==> config.mk <==
export PLATFORM = ihp-sg13g2
export DESIGN_NAME = evo_pmux_port
export DESIGN_NICKNAME = d
export VERILOG_FILES = /design/src/rtl/evo_pmux_port.sv
export SDC_FILE = /design/constraint.sdc
export NUM_CORES = 1
export LEC_CHECK = 0
export BUFFER_PORTS_ARGS = -buffer_cell sg13g2_buf_2
export CAP_MARGIN = 25
export CORE_AREA = 17 17 576 579
export CTS_CLUSTER_DIAMETER = 150
export DETAILED_ROUTE_END_ITERATION = 6
export DIE_AREA = 0 0 593 596
export PLACE_DENSITY = 0.33
export RECOVER_POWER = 50
export SLEW_MARGIN = 0
export SYNTH_ARGS = -nofsm -noshare
export SYNTH_HDL_FRONTEND = slang
export SYNTH_SLANG_ARGS = --single-unit
==> constraint.sdc <==
create_clock -name clk -period 4.1 [get_ports clk]
set_clock_uncertainty 0.05 [all_clocks]
set_input_delay 0.41 -clock clk [delete_from_list [all_inputs] [get_ports clk]]
set_output_delay 0.41 -clock clk [all_outputs]
set_load 0.02 [all_outputs]
==> src/rtl/evo_pmux_port.sv <==
// evo_pmux_port: per-port pin multiplexer.
// Each pin is driven by its lowest-index claiming source. Pins claimed by
// more than one source are flagged as conflicts, which are recorded in a sticky
// CONF register and counted in a saturating 16-bit CNT register. Pad inputs
// pass through a 2-flop synchronizer before they are returned to the pmux.
// Optional feature: define EVO_PMUX_PORT_FILTER_EN to add a per-pin stability
// filter of FILT_CYCLES cycles after the synchronizer.
module evo_pmux_port #(
  parameter int PORT_DWIDTH    = 32,
  parameter int MUX_WIDTH      = 16,
  parameter int CSR_AWIDTH     = 8,
  parameter int CSR_DWIDTH     = 32,
  parameter int FILT_CYCLES    = 4,
  parameter int PORT_CONF_ADDR = 0,
  parameter int PORT_CNT_ADDR  = 1
) (
  input  logic                             clk,
  input  logic                             rstn,
  input  logic [PORT_DWIDTH*MUX_WIDTH-1:0] pmux_dir_i,
  input  logic [PORT_DWIDTH*MUX_WIDTH-1:0] pmux_out_i,
  input  logic [PORT_DWIDTH*MUX_WIDTH-1:0] pmux_en_i,
  output logic [PORT_DWIDTH-1:0]           pmux_in_o,
  output logic [PORT_DWIDTH-1:0]           pin_out_o,
  output logic [PORT_DWIDTH-1:0]           pin_oe_o,
  input  logic [PORT_DWIDTH-1:0]           pin_in_i,
  input  logic [CSR_AWIDTH-1:0]            avs_csr_address,
  input  logic                             avs_csr_read,
  input  logic                             avs_csr_write,
  input  logic [CSR_DWIDTH-1:0]            avs_csr_writedata,
  output logic [CSR_DWIDTH-1:0]            avs_csr_readdata,
  output logic                             avs_csr_readdatavalid,
  output logic                             avs_csr_waitrequest,
  output logic                             avs_csr_waitresponse
);

  // CSR handshake: waitrequest is held low, so a read or write is accepted in
  // every cycle it is asserted; read data is returned exactly one cycle later
  // with readdatavalid high for that single cycle (also for unmapped addresses).

  logic [PORT_DWIDTH-1:0] oe_d, out_d, claimed, conflict;
  logic [PORT_DWIDTH-1:0] pin_oe_q, pin_out_q;
  logic [PORT_DWIDTH-1:0] conf_q, conf_d, conf_clr;
  logic [15:0]            cnt_q, cnt_d;
  logic [CSR_DWIDTH-1:0]  rdata_q, rdata_d;
  logic                   rdv_q;
  logic [PORT_DWIDTH-1:0] sync1_q, sync2_q;
  logic                   sel_conf, sel_cnt;

  assign sel_conf = (avs_csr_address == CSR_AWIDTH'(PORT_CONF_ADDR));
  assign sel_cnt  = (avs_csr_address == CSR_AWIDTH'(PORT_CNT_ADDR));

  // Priority select per pin: first claiming source wins, any later claim is a conflict.
  always_comb begin
    oe_d     = '0;
    out_d    = '0;
    claimed  = '0;
    conflict = '0;
    for (int p = 0; p < PORT_DWIDTH; p++) begin
      for (int s = 0; s < MUX_WIDTH; s++) begin
        if (pmux_en_i[PORT_DWIDTH*s+p]) begin
          if (claimed[p]) begin
            conflict[p] = 1'b1;
          end else begin
            claimed[p] = 1'b1;
            oe_d[p]    = pmux_dir_i[PORT_DWIDTH*s+p];
            out_d[p]   = pmux_out_i[PORT_DWIDTH*s+p];
          end
        end
      end
    end
  end

  // CSR next-state: W1C clear on CONF (set wins), clear-on-write CNT (clear wins), read mux.
  always_comb begin
    conf_clr = '0;
    rdata_d  = '0;
    for (int i = 0; i < PORT_DWIDTH; i++) begin
      if (i < CSR_DWIDTH && avs_csr_write && sel_conf) conf_clr[i] = avs_csr_writedata[i];
    end
    conf_d = (conf_q & ~conf_clr) | conflict;
    if (avs_csr_write && sel_cnt) begin
      cnt_d = '0;
    end else if ((|conflict) && (cnt_q != 16'hFFFF)) begin
      cnt_d = cnt_q + 16'd1;
    end else begin
      cnt_d = cnt_q;
    end
    if (sel_conf) begin
      for (int i = 0; i < CSR_DWIDTH; i++) begin
        if (i < PORT_DWIDTH) rdata_d[i] = conf_q[i];
      end
    end else if (sel_cnt) begin
      for (int i = 0; i < 16; i++) begin
        if (i < CSR_DWIDTH) rdata_d[i] = cnt_q[i];
      end
    end
  end

  // Pad drive, CSR state and read response registers.
  always_ff @(posedge clk or negedge rstn) begin
    if (!rstn) begin
      pin_oe_q  <= '0;
      pin_out_q <= '0;
      conf_q    <= '0;
      cnt_q     <= '0;
      rdata_q   <= '0;
      rdv_q     <= 1'b0;
    end else begin
      pin_oe_q  <= oe_d;
      pin_out_q <= out_d;
      conf_q    <= conf_d;
      cnt_q     <= cnt_d;
      rdv_q     <= avs_csr_read;
      if (avs_csr_read) rdata_q <= rdata_d;
    end
  end

  // Two-flop synchronizer for the asynchronous pad inputs.
  always_ff @(posedge clk or negedge rstn) begin
    if (!rstn) begin
      sync1_q <= '0;
      sync2_q <= '0;
    end else begin
      sync1_q <= pin_in_i;
      sync2_q <= sync1_q;
    end
  end

`ifdef EVO_PMUX_PORT_FILTER_EN
  logic [3:0]             filt_cnt_q [PORT_DWIDTH];
  logic [PORT_DWIDTH-1:0] filt_q;

  // Stability filter: accept a new level only after it has persisted FILT_CYCLES cycles.
  always_ff @(posedge clk or negedge rstn) begin
    if (!rstn) begin
      filt_q <= '0;
      for (int p = 0; p < PORT_DWIDTH; p++) filt_cnt_q[p] <= '0;
    end else begin
      for (int p = 0; p < PORT_DWIDTH; p++) begin
        if (sync2_q[p] != filt_q[p]) begin
          if (filt_cnt_q[p] == 4'(FILT_CYCLES - 1)) begin
            filt_q[p]     <= sync2_q[p];
            filt_cnt_q[p] <= '0;
          end else begin
            filt_cnt_q[p] <= filt_cnt_q[p] + 4'd1;
          end
        end else begin
          filt_cnt_q[p] <= '0;
        end
      end
    end
  end

  assign pmux_in_o = filt_q;
`else
  assign pmux_in_o = sync2_q;
`endif

  assign pin_oe_o              = pin_oe_q;
  assign pin_out_o             = pin_out_q;
  assign avs_csr_readdata      = rdata_q;
  assign avs_csr_readdatavalid = rdv_q;
  assign avs_csr_waitrequest   = 1'b0;
  assign avs_csr_waitresponse  = 1'b0;

endmodule

# --- After elaboration in Yosys (flattened, before gate mapping) ---
# Cells that the tools add are included.
totals:
  reg_bits: 209
  output_inout_bits: 131
  wordCells: 3481
op_classes:
  add_sub_neg: 1
  eq_ne: 2
  mux: 3461
  n_bitwise: 3
  n_reduce_logical: 6
op_table:
  columns: ["operator", "count"]
  rows:
  - ["$mux W1", 3456]
  - ["$mux W16", 5]
  - ["$and A32 B32 Y32", 1]
  - ["$not A32 Y32", 1]
  - ["$or A32 B32 Y32", 1]
  - ["$reduce_or A32 Y1", 1]
  - ["$add A16 B1 Y16 const B", 1]
  - ["$ne A16 B16 Y1 const B", 1]
  - ["$eq A8 B1 Y1 const B", 1]
  - ["$logic_not A8 Y1", 1]
  - ["$logic_and A1 B1 Y1", 3]
  - ["$reduce_bool A2 Y1", 1]

# --- Depth between registers and ports, before layout ---
# Gate-level depths: netlist (run 1).
depth:
  word_depth: 35
  ltp_mapped: 15
  mapped_depth_nobuf: 10

# --- Least setup slack after synthesis (run 1) ---
# Ideal clock, no wire load.
synth_timing:
  path_kind: "in2reg"
  from: "input pmux_en_i[93]"
  to: "register cnt_q[2]"
  setup_time_ps: 122
  t_arrival_ps: 2018
  required_time_ps: 3928
  path_slack_ps: 1911
  cell_stages: 15
  n_path_buf: 5
  path_cell_list: "buf_2 or4_1 buf_1 or4_1 buf_2 a21oi_1 o21ai_1 a22oi_1 and4_1 nand4_1 or3_1 buf_8 buf_16 nand3_1 mux2_1"
synth_between:
  elab_chain_len: 30
synth_lines:
  columns: ["element", "line", "source"]
  rows:
  - ["start: declaration", "21", "input logic [PORT_DWIDTH*MUX_WIDTH-1:0] pmux_en_i,"]
  - ["$mux W1", "60", "if (pmux_en_i[PORT_DWIDTH*s+p]) begin"]
  - ["$mux W1", "61", "if (claimed[p]) begin"]
  - ["$mux W1", "60", null]
  - ["$mux W1", "61", null]
  - ["$mux W1", "60", null]
  - ["$mux W1", "61", null]
  - ["$mux W1", "60", null]
  - ["$mux W1", "61", null]
  - ["(+14 left out)", null, null]
  - ["$mux W1", "60", null]
  - ["$mux W1", "61", null]
  - ["$mux W1", "60", null]
  - ["$mux W1", "61", null]
  - ["$mux W1 (*)", "60", null]
  - ["$reduce_or A32 Y1 (*)", "83", "end else if ((|conflict) && (cnt_q != 16'hFFFF)) begin"]
  - ["$logic_and A1 B1 Y1 (*)", "83", null]
  - ["$reduce_bool A2 Y1 (no source line) (*)", null, null]
  - ["end signal: assignment", "112", "cnt_q <= cnt_d;"]
  - ["end: declaration", "43", "logic [15:0] cnt_q, cnt_d;"]
# Mark *: on every way between the ends. The rest lies on a longest branch, timed or not.
# A chain may end at the register's enable or synchronous reset.

# --- Worst setup path in the final report (run 1) ---
layout_timing:
  from: "input pmux_en_i[3]"
  to: "register cnt_q[13]"
layout_between:
  elab_chain_len: 34
layout_lines:
  columns: ["element", "line"]
  rows:
  - ["$mux W1 (*)", "60"]
  - ["$mux W1", "61"]
  - ["$mux W1", "60"]
  - ["$mux W1", "61"]
  - ["$mux W1", "60"]
  - ["$mux W1", "61"]
  - ["$mux W1", "60"]
  - ["$mux W1", "61"]
  - ["(+18 left out)", null]
  - ["$mux W1", "60"]
  - ["$mux W1", "61"]
  - ["$mux W1", "60"]
  - ["$mux W1", "61"]
  - ["$mux W1 (*)", "60"]
  - ["$reduce_or A32 Y1 (*)", "83"]
  - ["$logic_and A1 B1 Y1 (*)", "83"]
  - ["$reduce_bool A2 Y1 (no source line) (*)", null]
# Marked as above.

==> summary.txt, run 1 <==
Power
  • LEAKAGE: 16080 nW
  • Power density over cell area: 124.2 mW/mm^2
  • Max VDD drop: 0.003049 V
  • Total power: roughly 7 mW

Route
  • DRC Markers: 0
  • Iteration-0 DRC count of the detailed router: 2044
  • Routed length per instance: 59.01 um
  • Metal4 Routed Length: 8.708 mm
  • Routed Metal3 length: 141.8 mm
  • Pre-antenna DRT Iters: 5
  • Antenna viol nets, final: 0
  • WL Metal2: 146.5 mm
  • Vias per cell: between 6 and 7
  • Via Count: 33468
  • DRT Wirelength: between 200 and 300 mm

STA
  • Final worst path period need: 2.875 ns
  • Final Hold Viols: 0
  • Max-fanout violation count: 0
  • RSZ-0062 raised after global routing: no
  • Sum Neg Setup Slack: 0 ns
  • Max_slew headroom: 74.56%
  • Final setup viols: 0
  • Final worst path period share: a little over two thirds
  • Slew @ Worst Pin: 0.6378 ns
  • Fmax: 0.3478 GHz
  • Setup ws final: 1.225 ns
  • Final Max Slew Viols: 0

Setup path
  • Reg2Reg Capture Point: cnt_q[3]$_DFFE_PN0P_
  • Worst Path Arrival: roughly 3.0 ns
  • WS Path Type: input port to register
  • Slowest CP cell: nand4_1
  • Crit path launch: pmux_en_i[3]
  • Required @ worst endpoint: ~4.2 ns
  • R2r setup slk: 1.80 ns
  • Crit-path cells: buf_2 -> nor3_2 -> nand2_1 -> or3_1 -> nor4_1 -> a22oi_1 -> nor3_1 -> nand4_1 -> or3_1 -> buf_1 -> buf_1 -> and3_2 -> a221oi_1
  • Critical path capture point type: register
  • Worst path max stage delay: 0.35 ns
  • R2R cell count: 12
  • Worst reg2reg path startpoint: cnt_q[1]$_DFFE_PN0P_
  • Crit-path max FO: 8
  • Worst setup path end: cnt_q[13]$_DFFE_PN0P_
  • Crit path launch type: input port

Synth
  • Ys flop type: dfrbpq_1
  • Synthesized instance count: between 3000 and 4000
  • Netlist cell types: 36
  • Post-synthesis sequential area ratio: a little under a quarter
  • Flops & latches, synth: 209
  • Syn. warnings: 1
  • Synthesized cell area: 0.04292 sq mm
  • Avg Cell Area, Syn: ~12 sq um

Place
  • HPWL after DPL: around 270 mm
  • Routability cong.: 0.6810
  • Port bufs: 1740
  • Placed cell count: 4981
  • Place WS: 0.7376 ns

Flow run
  • Max-cap violation count: 0

Clock network
  • H-tree Lvls: 3
  • Post-cts resize count: 0
  • Post-CTS Hold Fix Bufs: 0
  • Longest Clk Path Bufs: 3
  • CTS Sinks: 209
  • Root Driver: buf_16
  • TritonCTS Buffers: 40
  • Later-pin clock latency in the skew report: 0.30 ns
  • Setup Fix Bufs, Post-CTS: 0
  • Clock slew at the register clock pins of the worst setup and hold paths: 0.03 ns
  • CTS tree: built

Finish
  • Ratio of cells with drive above 1 in the final layout: 34.20%
  • Commonest non-fill, non-tap cell in the layout: buf_2
  • Commonest cells after routing, fill and taps aside: 1635 x buf_2, 377 x o21ai_1, 361 x a21oi_1
  • Area growth from synthesis to final layout: 33.06%
  • Post-Layout Cell Count: ~5000
  • Nets: around 6600

Global routing
  • Global Route Usage Sum: 10.33%
  • First-pass GRT wire length: 375.7 mm
  • Number of global-route vias before repair: 34383
  • Largest net degree at the start of global routing: 9
  • Global route overflow: 0
  • Initial antenna violation count: 64

Die
  • Row Count: 148
  • Die Wd: 593 um
  • Tap Count: 0
  • Die height: 596 um
  • Placeable Area: 0.3126 sq mm
  • Initial Util: 13.73%
  • Num ports: roughly 1700
  • Die area: 0.3534 sq mm

Worst hold path
  • Hold path startpoint: sync1_q[15]$_DFF_PN0_
  • Hold Crit Class: register to register

Status
  • Status: complete, no violations
-- where the power goes --
group          internal, mW  switching [mW]  total (mW)
Combinational         0.760           0.953        1.71
Clock                  1.62           0.871        2.51
Sequential             2.83          0.0448        2.87
-- cell type report --
class	count	area (sq um)
Clock buffer	47	2067
Tie cell	2	14.52
Clock inverter	7	50.80
Sequential cell	209	10240
Inverter	60	326.6
Multi-Input combinational cell	2871	28070
Fill cell	23471	255500
Timing Repair Buffer	1839	16310
Antenna cell	7	38.10
-- metal layers --
layer | track usage [%] | vias to the layer above | share of wire (%)
Metal1 | - | 15896 | -
Metal2 | 23.63 | 16502 | 49
Metal3 | 18.07 | 996 | 48
Metal4 | 0.08145 | 74 | 2.9
Metal5 | 0 | - | 0.19
-- cell families (layout without fill, tap and decap cells) --
logic type | Yosys count | in the layout | synth area share (%)
other | 1 | 9 | 0.01691
AOI/OAI and AO/OA | 1194 | 1194 | 29.26
DFF | 209 | 209 | 23.86
and+or+nand+nor | 1621 | 1621 | 34.11
buffers and inverters | 586 | 1953 | 10.71
xor gates and xnor gates | 38 | 38 | 1.285
muxes | 18 | 18 | 0.7610
-- synth_stat cells (3+ instances only) --
cell type  instances  area, sq um
a22oi_1          159         1725
nor3_2            11        179.6
o21ai_1          377         3420
buf_8              6        141.5
a21oi_1          361         3275
or3_1             30        381.0
nor2b_1          301         2731
buf_1            422         3063
a21o_1            96         1219
buf_2             71        644.1
xor2_1            27        391.9
inv_1             60        326.6
dfrbpq_1         209        10240
nor4_2            21        457.2
nor4_1            80        870.9
and4_1             9        130.6
mux2_1            18        326.6
and3_1            11        139.7
a221oi_1         201         2918
nand2b_1          75        680.4
xnor2_1           11        159.7
nand3_1           55        499.0
and2_1            45        408.2
nand4_1           26        283.0
or2_1             66        598.8
nor3_1           241         2186
nor2_1           330         2395
nand2_2            3        32.66
nand2_1          261         1894
nand3b_1          20        254.0
or4_1             34        493.5
buf_4             26        377.4
-- stage by stage --
| step | cell area [sq um] | util [%] | hold WS (ns) |
|---|---|---|---|
| 2_1_floorplan | 42930 | - | 0.1336 |
| 3_3_place_gp | 55170 | 17.65 | 0.1338 |
| 3_5_place_dp | 55170 | 17.65 | 0.1342 |
| 4_1_cts | 57280 | 18.33 | 0.02268 |
| 5_1_grt | 57100 | 18.27 | 0.02903 |
| 6_report | 57110 | 18.27 | 0.1361 |
-- registers in the layout (all words and copies together) (netlist names) --
name	flops
avs_csr_readdata	32
conf_q	32
pin_oe_o	32
pin_out_o	32
pmux_in_o	32
sync1_q	32
cnt_q	16
avs_csr_readdatavalid	1
-- worst max-delay path, delay by kind of cell --
kind / cells / cell delay (ns)
buffers and inverters: 3 / 0.44
AO/OA/AOI/OAI: 2 / 0.46
AND/OR/NAND/NOR: 8 / 1.64
-- worst min path at each step --
stage / endpoint / slack [ns] / depth (start not counted)
after floorplan: pmux_in_o[0]$_DFF_PN0_ / 0.13 / 0
after global placement: pmux_in_o[21]$_DFF_PN0_ / 0.13 / 0
after detailed placement: pmux_in_o[20]$_DFF_PN0_ / 0.13 / 0
after CTS: sync1_q[14]$_DFF_PN0_ / 0.02 / 1
after global routing: sync1_q[25]$_DFF_PN0_ / 0.03 / 1
final: pmux_in_o[15]$_DFF_PN0_ / 0.14 / 0
(Power assumes the default switching activity.)
==> run 2: changes to the inputs <==
- clock period: 4.1 -> 2.9 ns (I/O delays scaled with it)
==> run 2 against run 1 <==
Sequential share of layout area shrank 0.22 points; largest cell class unchanged; critical endpoint is now cnt_q[14]$_DFFE_PN0P_; highest routed layer unchanged; utilization up 0.22 points; sequential power rose by 41%; critical path type unchanged.
==> summary.txt, run 2 (synthesis results as in run 1) <==
STA
  • Max-fanout violation count: 0 (unchanged)
  • Final worst path period need: between 2 and 2.5 ns
  • Max_slew headroom: 75.69% (+1.1 points)
  • Slew @ Worst Pin: 0.6096 ns (-0.02820 ns)
  • Final Hold Viols: 0 (unchanged)
  • Final setup viols: 0 (unchanged)
  • Final worst path period share: 80.62%
  • Final Max Slew Viols: 0 (unchanged)
  • RSZ-0062 raised after global routing: no
  • Sum Neg Setup Slack: 0 ns (unchanged)
  • Fmax: 0.4277 GHz

Finish
  • Commonest non-fill, non-tap cell in the layout: buf_2
  • Ratio of cells with drive above 1 in the final layout: 34.11% (-0.087 points)
  • Final Instance Area: 0.05781 sq mm (+1.2%)
  • Area growth from synthesis to final layout: 34.69%
  • Nets: 6682 (+0.71%)
  • Commonest cells after routing, fill and taps aside: 1643 x buf_2, 377 x o21ai_1, 361 x a21oi_1
  • Fill cells: 23430 (-0.17%)

Route
  • Routed Metal3 length: 142.0 mm (+0.12%)
  • Via Count: 33689 (+0.66%)
  • DRT Wirelength: 298.0 mm (+0.16%)
  • WL Metal2: 147.9 mm (+0.94%)
  • DRC Markers: 0 (unchanged)
  • Iteration-0 DRC count of the detailed router: 2175 (+6.4%)
  • Vias per cell: 6.621 (-0.25%)
  • Routed length per instance: 58.57 um (-0.75%)
  • Metal4 Routed Length: 7.337 mm (-16%)
  • Antenna viol nets, final: 0 (unchanged)
  • Pre-antenna DRT Iters: 5 (unchanged)

Status
  • Status: complete, no violations

Setup path
  • WS Path Type: input port to register
  • R2r setup slk: 0.68 ns (-1.12 ns)
  • Required @ worst endpoint: 3.00 ns (-1.20 ns)
  • Crit path launch type: input port
  • Crit-path max FO: 8 (unchanged)
  • Reg2Reg Capture Point: cnt_q[13]$_DFFE_PN0P_
  • Critical path capture point type: register
  • R2R cell count: 11 (-1)
  • Worst Path Arrival: 2.44 ns (-0.53 ns)
  • Worst reg2reg path startpoint: cnt_q[3]$_DFFE_PN0P_

Clock network
  • CTS tree: built
  • CTS Sinks: 209 (unchanged)
  • Later-pin clock latency in the skew report: 0.30 ns (about the same)
  • Clock slew at the register clock pins of the worst setup and hold paths: 0.03 ns (about the same)
  • TritonCTS Buffers: 41 (+2.5%)
  • Root Driver: buf_16
  • H-tree Lvls: 3 (unchanged)
  • Longest Clk Path Bufs: 3 (unchanged)

Die
  • Placeable Area: 0.3126 sq mm (unchanged)
  • Die Wd: 593 um (unchanged)
  • Initial Util: 13.73% (unchanged)
  • Num ports: 1743 (unchanged)
  • Tap Count: 0 (unchanged)
  • Die area: 0.3534 sq mm (unchanged)
  • Die height: 596 um (unchanged)
  • Row Count: 148 (unchanged)

Global routing
  • First-pass GRT wire length: 375.5 mm (about the same)
  • Initial antenna violation count: 62 (-3.1%)
  • Global Route Usage Sum: 10.32% (about the same)
  • Global route overflow: 0 (unchanged)
  • Largest net degree at the start of global routing: 9 (unchanged)
  • Number of global-route vias before repair: 34492 (+0.32%)

Power
  • Power density over cell area: 175.6 mW/mm^2 (+41%)
  • Max VDD drop: 0.003620 V (+19%)
  • LEAKAGE: 16060 nW (-0.14%)
  • Total power: 10.15 mW (+43%)

Worst hold path
  • Hold Path Stages: 2 (+2)
  • Hold path startpoint: pmux_en_i[21]
  • Hold Crit Class: input port to register
  • Hold Crit Endpoint: pin_oe_o[21]$_DFF_PN0_

Flow run
  • Max-cap violation count: 0 (unchanged)

Place
  • Dpl cell area: 0.05529 sq mm (+0.22%)
  • HPWL after DPL: 272.4 mm (-0.17%)
  • Routability cong.: 0.6880 (+1.0%)
  • Port bufs: 1740 (unchanged)
==> run 2: final cells by class <==
cell class | count | area (sq um) | area share [%]
timing repair buffer | 1885 | 16970 | 29.35
antenna | 5 | 27.22 | 0.04708
sequential | 209 | 10240 | 17.71
inverter | 60 | 326.6 | 0.5649
clock inverter | 8 | 56.25 | 0.09729
clock buffer | 48 | 2112 | 3.653
multi-input combinational | 2871 | 28070 | 48.56
tie | 2 | 14.52 | 0.02511
==> run 2: what timing repair did <==
item                      in CTS  in global routing
hold endpoints to repair      32                  0
hold buffers                  32                  0
gates resized for setup        0                  0
setup buffers                  0                  0
==> run 2: worst max-delay path by stage <==
stage,start,end,slack [ns]
2_1_floorplan,pmux_en_i[93],cnt_q[2]$_DFFE_PN0P_,0.83
5_1_grt,pmux_en_i[3],cnt_q[14]$_DFFE_PN0P_,0.40
3_3_place_gp,pmux_en_i[73],cnt_q[14]$_DFFE_PN0P_,0.21
6_report,pmux_en_i[66],cnt_q[14]$_DFFE_PN0P_,0.56
4_1_cts,pmux_en_i[3],cnt_q[14]$_DFFE_PN0P_,0.57
3_5_place_dp,pmux_en_i[3],cnt_q[14]$_DFFE_PN0P_,0.21
==> run 2: worst max-delay path, cell delays in order <==
cell	delay, ns
buf_2	0.10
nor4_2	0.23
nand3b_1	0.22
nor4_1	0.18
nor4_1	0.08
a21oi_1	0.09
buf_1	0.20
and4_1	0.31
nand4_1	0.14
or3_1	0.20
buf_4	0.11
buf_1	0.09
and4_1	0.10
nor3_1	0.08
==> run 2: metrics by stage <==
step | util, % | std cells | hold slack, ns | setup slack, ns
3_3_place_gp | 17.69 | 4995 | 0.1339 | 0.2061
5_1_grt | 18.49 | 5086 | 0.03412 | 0.4017
3_5_place_dp | 17.69 | 4995 | 0.1342 | 0.2127
2_1_floorplan | - | 3668 | 0.1336 | 0.8307
4_1_cts | 18.55 | 5083 | 0.02463 | 0.5713
6_report | 18.50 | 5088 | 0.1257 | 0.5620
==> run 2: power by group <==
group          total [mW]  internal, mW  switching [mW]
combinational        2.46          1.10            1.36
clock                3.63          2.35            1.27
sequential           4.06          4.00          0.0603
total                10.2          7.44            2.69
==> run 2: per-layer routing <==
metal,part of all wire [%],global-route usage [%],vias up
Metal2,50,23.38,16610
Metal4,2.5,0.1967,85
Metal5,0.29,0.02561,-
Metal3,48,18.13,1000
Metal1,-,-,15994
==> run 3: changes to the inputs <==
- CORE_AREA: 17 17 576 579 -> 17 17 579 582
- DIE_AREA: 0 0 593 596 -> 0 0 596 599
- PLACE_DENSITY: 0.33 -> 0.34
- clock period: 2.9 -> 1.95 ns (I/O delays scaled with it)
==> run 3 against run 2 <==
Critical path depth is 1 higher; via count is 8.2% higher; worst hold slack worse by 0.039 ns; total power is 49% higher; sequential share of layout area is 2.0 points lower; sequential power is 48% higher; die area is 1.0% higher; final cell count is 16% higher; register-to-register slack worse by 0.67 ns; the flow now finishes with violations (max-fanout violations, negative setup slack); clock power is 37% higher; global-route usage is 0.26 points higher; largest power group unchanged; sequential cell count stayed put.
==> summary.txt, run 3 (synthesis results as in run 1) <==
Setup path
  • Required @ worst endpoint: 2.06 ns (-0.94 ns)
  • Worst reg2reg path startpoint: cnt_q[2]$_DFFE_PN0P_
  • Crit-path max FO: 8 (unchanged)
  • WS Path Type: input port to register
  • Crit path launch type: input port
  • Worst Path Arrival: 2.15 ns (-0.29 ns)
  • Critical path capture point type: register
  • Crit path launch: pmux_en_i[368]

Clock network
  • Root Driver: buf_16
  • CTS tree: built
  • Clock slew at the register clock pins of the worst setup and hold paths: 0.03 ns (about the same)
  • Later-pin clock latency in the skew report: 0.31 ns (about the same)
  • Longest Clk Path Bufs: 3 (unchanged)
  • H-tree Lvls: 3 (unchanged)
  • CTS Sinks: 209 (unchanged)
  • TritonCTS Buffers: 39 (-4.9%)

Global routing
  • Number of global-route vias before repair: 37283 (+8.1%)
  • Initial antenna violation count: 79 (+27%)
  • First-pass GRT wire length: 393.0 mm (+4.7%)
  • Global Route Usage Sum: 10.59% (+0.26 points)
  • Global route overflow: 0 (unchanged)
  • Largest net degree at the start of global routing: 9 (unchanged)

Route
  • Routed length per instance: 52.03 um (-11%)
  • Pre-antenna DRT Iters: 5 (unchanged)
  • WL Metal2: 151.7 mm (+2.6%)
  • DRC Markers: 0 (unchanged)
  • Vias per cell: 6.158 (-7.0%)
  • Antenna viol nets, final: 0 (unchanged)
  • Routed Metal3 length: 146.8 mm (+3.4%)
  • Iteration-0 DRC count of the detailed router: 2573 (+18%)
  • Via Count: 36435 (+8.2%)
  • Max layer used: Metal5
  • DRT Wirelength: 307.9 mm (+3.3%)
  • Metal4 Routed Length: 8.732 mm (+19%)

Status
  • Status: complete, but fails checks
  • Failing checks: max-fanout violations, negative setup slack

Die
  • Row Count: 148 (unchanged)
  • Initial Util: 13.66% (-0.070 points)
  • Die height: 599 um (+0.50%)
  • Placeable Area: 0.3142 sq mm (+0.52%)
  • Die area: 0.3570 sq mm (+1.0%)
  • Num ports: 1743 (unchanged)
  • Tap Count: 0 (unchanged)
  • Die Wd: 596 um (+0.51%)

Finish
  • Commonest cells after routing, fill and taps aside: 1821 x buf_2, 750 x buf_1, 377 x o21ai_1
  • Multi-input gate area: 0.02818 sq mm (+0.39%)
  • Final Instance Area: 0.06525 sq mm (+13%)
  • Ratio of cells with drive above 1 in the final layout: 33.36% (-0.75 points)
  • Nets: 7500 (+12%)
  • Register area: 0.01024 sq mm (unchanged)
  • Commonest non-fill, non-tap cell in the layout: buf_2
  • Fill cells: 23385 (-0.19%)
  • Area growth from synthesis to final layout: 52.01%

Place
  • Routability cong.: 0.6854 (-0.38%)
  • HPWL after DPL: 284.7 mm (+4.5%)
  • Dpl cell area: 0.06153 sq mm (+11%)
  • Port bufs: 1740 (unchanged)
  • Place WS: -0.5970 ns (-0.8097 ns)

STA
  • Final worst path period need: 2.035 ns
  • Final Hold Viols: 0 (unchanged)
  • Final setup viols: 15 (+15)
  • Max-fanout violation count: 1 (+1)
  • Sum Neg Setup Slack: -0.9014 ns (-0.9014 ns)
  • Fmax: between 0.4 and 0.5 GHz
  • Setup ws final: -0.08470 ns (-0.6467 ns)
  • Slew @ Worst Pin: 0.4855 ns (-0.1241 ns)
  • Final worst path period share: 104.3%
  • Max_slew headroom: 80.64% (+4.9 points)
  • Final Max Slew Viols: 0 (unchanged)
  • RSZ-0062 raised after global routing: yes

Power
  • Sw frac: 26.28% (-0.25 points)
  • Seq pwr share: 39.8% (-0.2 points)
  • Max VDD drop: 0.007599 V (+110%)
  • Clock network power share: 33.1% (-2.7 points)
  • NetSw: 3.966 mW (+47%)
  • Internal: 11.11 mW (+49%)
  • Power density over cell area: 231.3 mW/mm^2 (+32%)
  • Comb pwr share: 27.1% (+2.8 points)
  • Total power: 15.09 mW (+49%)
  • LEAKAGE: 15750 nW (-2.0%)

Worst hold path
  • Hold Crit Class: input port to register
  • Hold path startpoint: pmux_dir_i[7]

Flow run
  • Max-cap violation count: 0 (unchanged)
[run 3: cell types whose count changed in the layout (fill, tap and decap cells not counted), moves of 13 or more]
cell / delta
buf_4: +14
dlygate4sd3_1: +56
buf_8: +26
buf_2: +178
buf_1: +542
antennanp: +13
[run 3: area by class of cell]
| cell class | instances | area share [%] |
|---|---|---|
| clock buffer | 43 | 2.956 |
| multi-input combinational | 2871 | 43.19 |
| antenna | 18 | 0.1502 |
| timing repair buffer | 2705 | 37.37 |
| tie | 2 | 0.02225 |
| inverter | 60 | 0.5006 |
| clock inverter | 9 | 0.1140 |
| sequential | 209 | 15.69 |
[run 3: through the flow]
stage	instances	hold slack, ns	utilization (%)
after floorplan	3668	0.1336	-
after global placement	5752	0.1340	19.58
after detailed placement	5753	0.1342	19.58
after CTS	5897	0.0002148	20.74
after global routing	5914	0.0009408	20.76
final	5917	0.08654	20.77
[run 3: final timing paths]
check | end | slack, ns | cells after the start
setup reg to reg | cnt_q[6]$_DFFE_PN0P_ | 0.01 | 11
max in group asynchronous | pin_out_o[10]$_DFF_PN0_ | 0.53 | 6
hold reg to reg | pmux_in_o[9]$_DFF_PN0_ | 0.14 | 0
setup / recovery | cnt_q[6]$_DFFE_PN0P_ | -0.08 | 15
min in group asynchronous | sync1_q[16]$_DFF_PN0_ | 0.46 | 2
hold / removal | pin_oe_o[7]$_DFF_PN0_ | 0.09 | 3
[run 3: power groups by stage]
stage          Clock [mW]  Sequential (mW)  Combinational (mW)
2_1_floorplan           0             6.12                1.71
3_3_place_gp            0             6.06                3.91
3_5_place_dp            0             6.06                3.93
4_1_cts              5.06             6.02                4.09
5_1_grt              5.29             6.03                4.47
6_report             4.99             6.01                4.09
[run 3: critical path, cell delays in order]
cell and delay [ns]:
buf_8 0.06, nor3_2 0.20, buf_2 0.14, nand2b_2 0.07, nor4_2 0.15, nor3_2 0.08, or3_1 0.20, a221oi_1 0.19
buf_2 0.12, nand4_1 0.10, buf_4 0.11, or3_1 0.19, buf_4 0.12, nand4_1 0.06, mux2_1 0.16
[run 3: routing by layer]
metal	global-route usage, %	up-vias
Metal2	24.14	17672
Metal1	-	17672
Metal4	0.1294	92
Metal5	0.1140	-
Metal3	18.39	999
[run 3: what timing repair did]
| item | 4_1_cts | 5_1_grt |
|---|---|---|
| endpoints found under the setup margin | 16 | 16 |
| pin swaps | 7 | 13 |
| hold endpoints to repair | 74 | 0 |
| setup buffers | 4 | 2 |
| resized for setup | 15 | 8 |
| hold buffers | 88 | 0 |
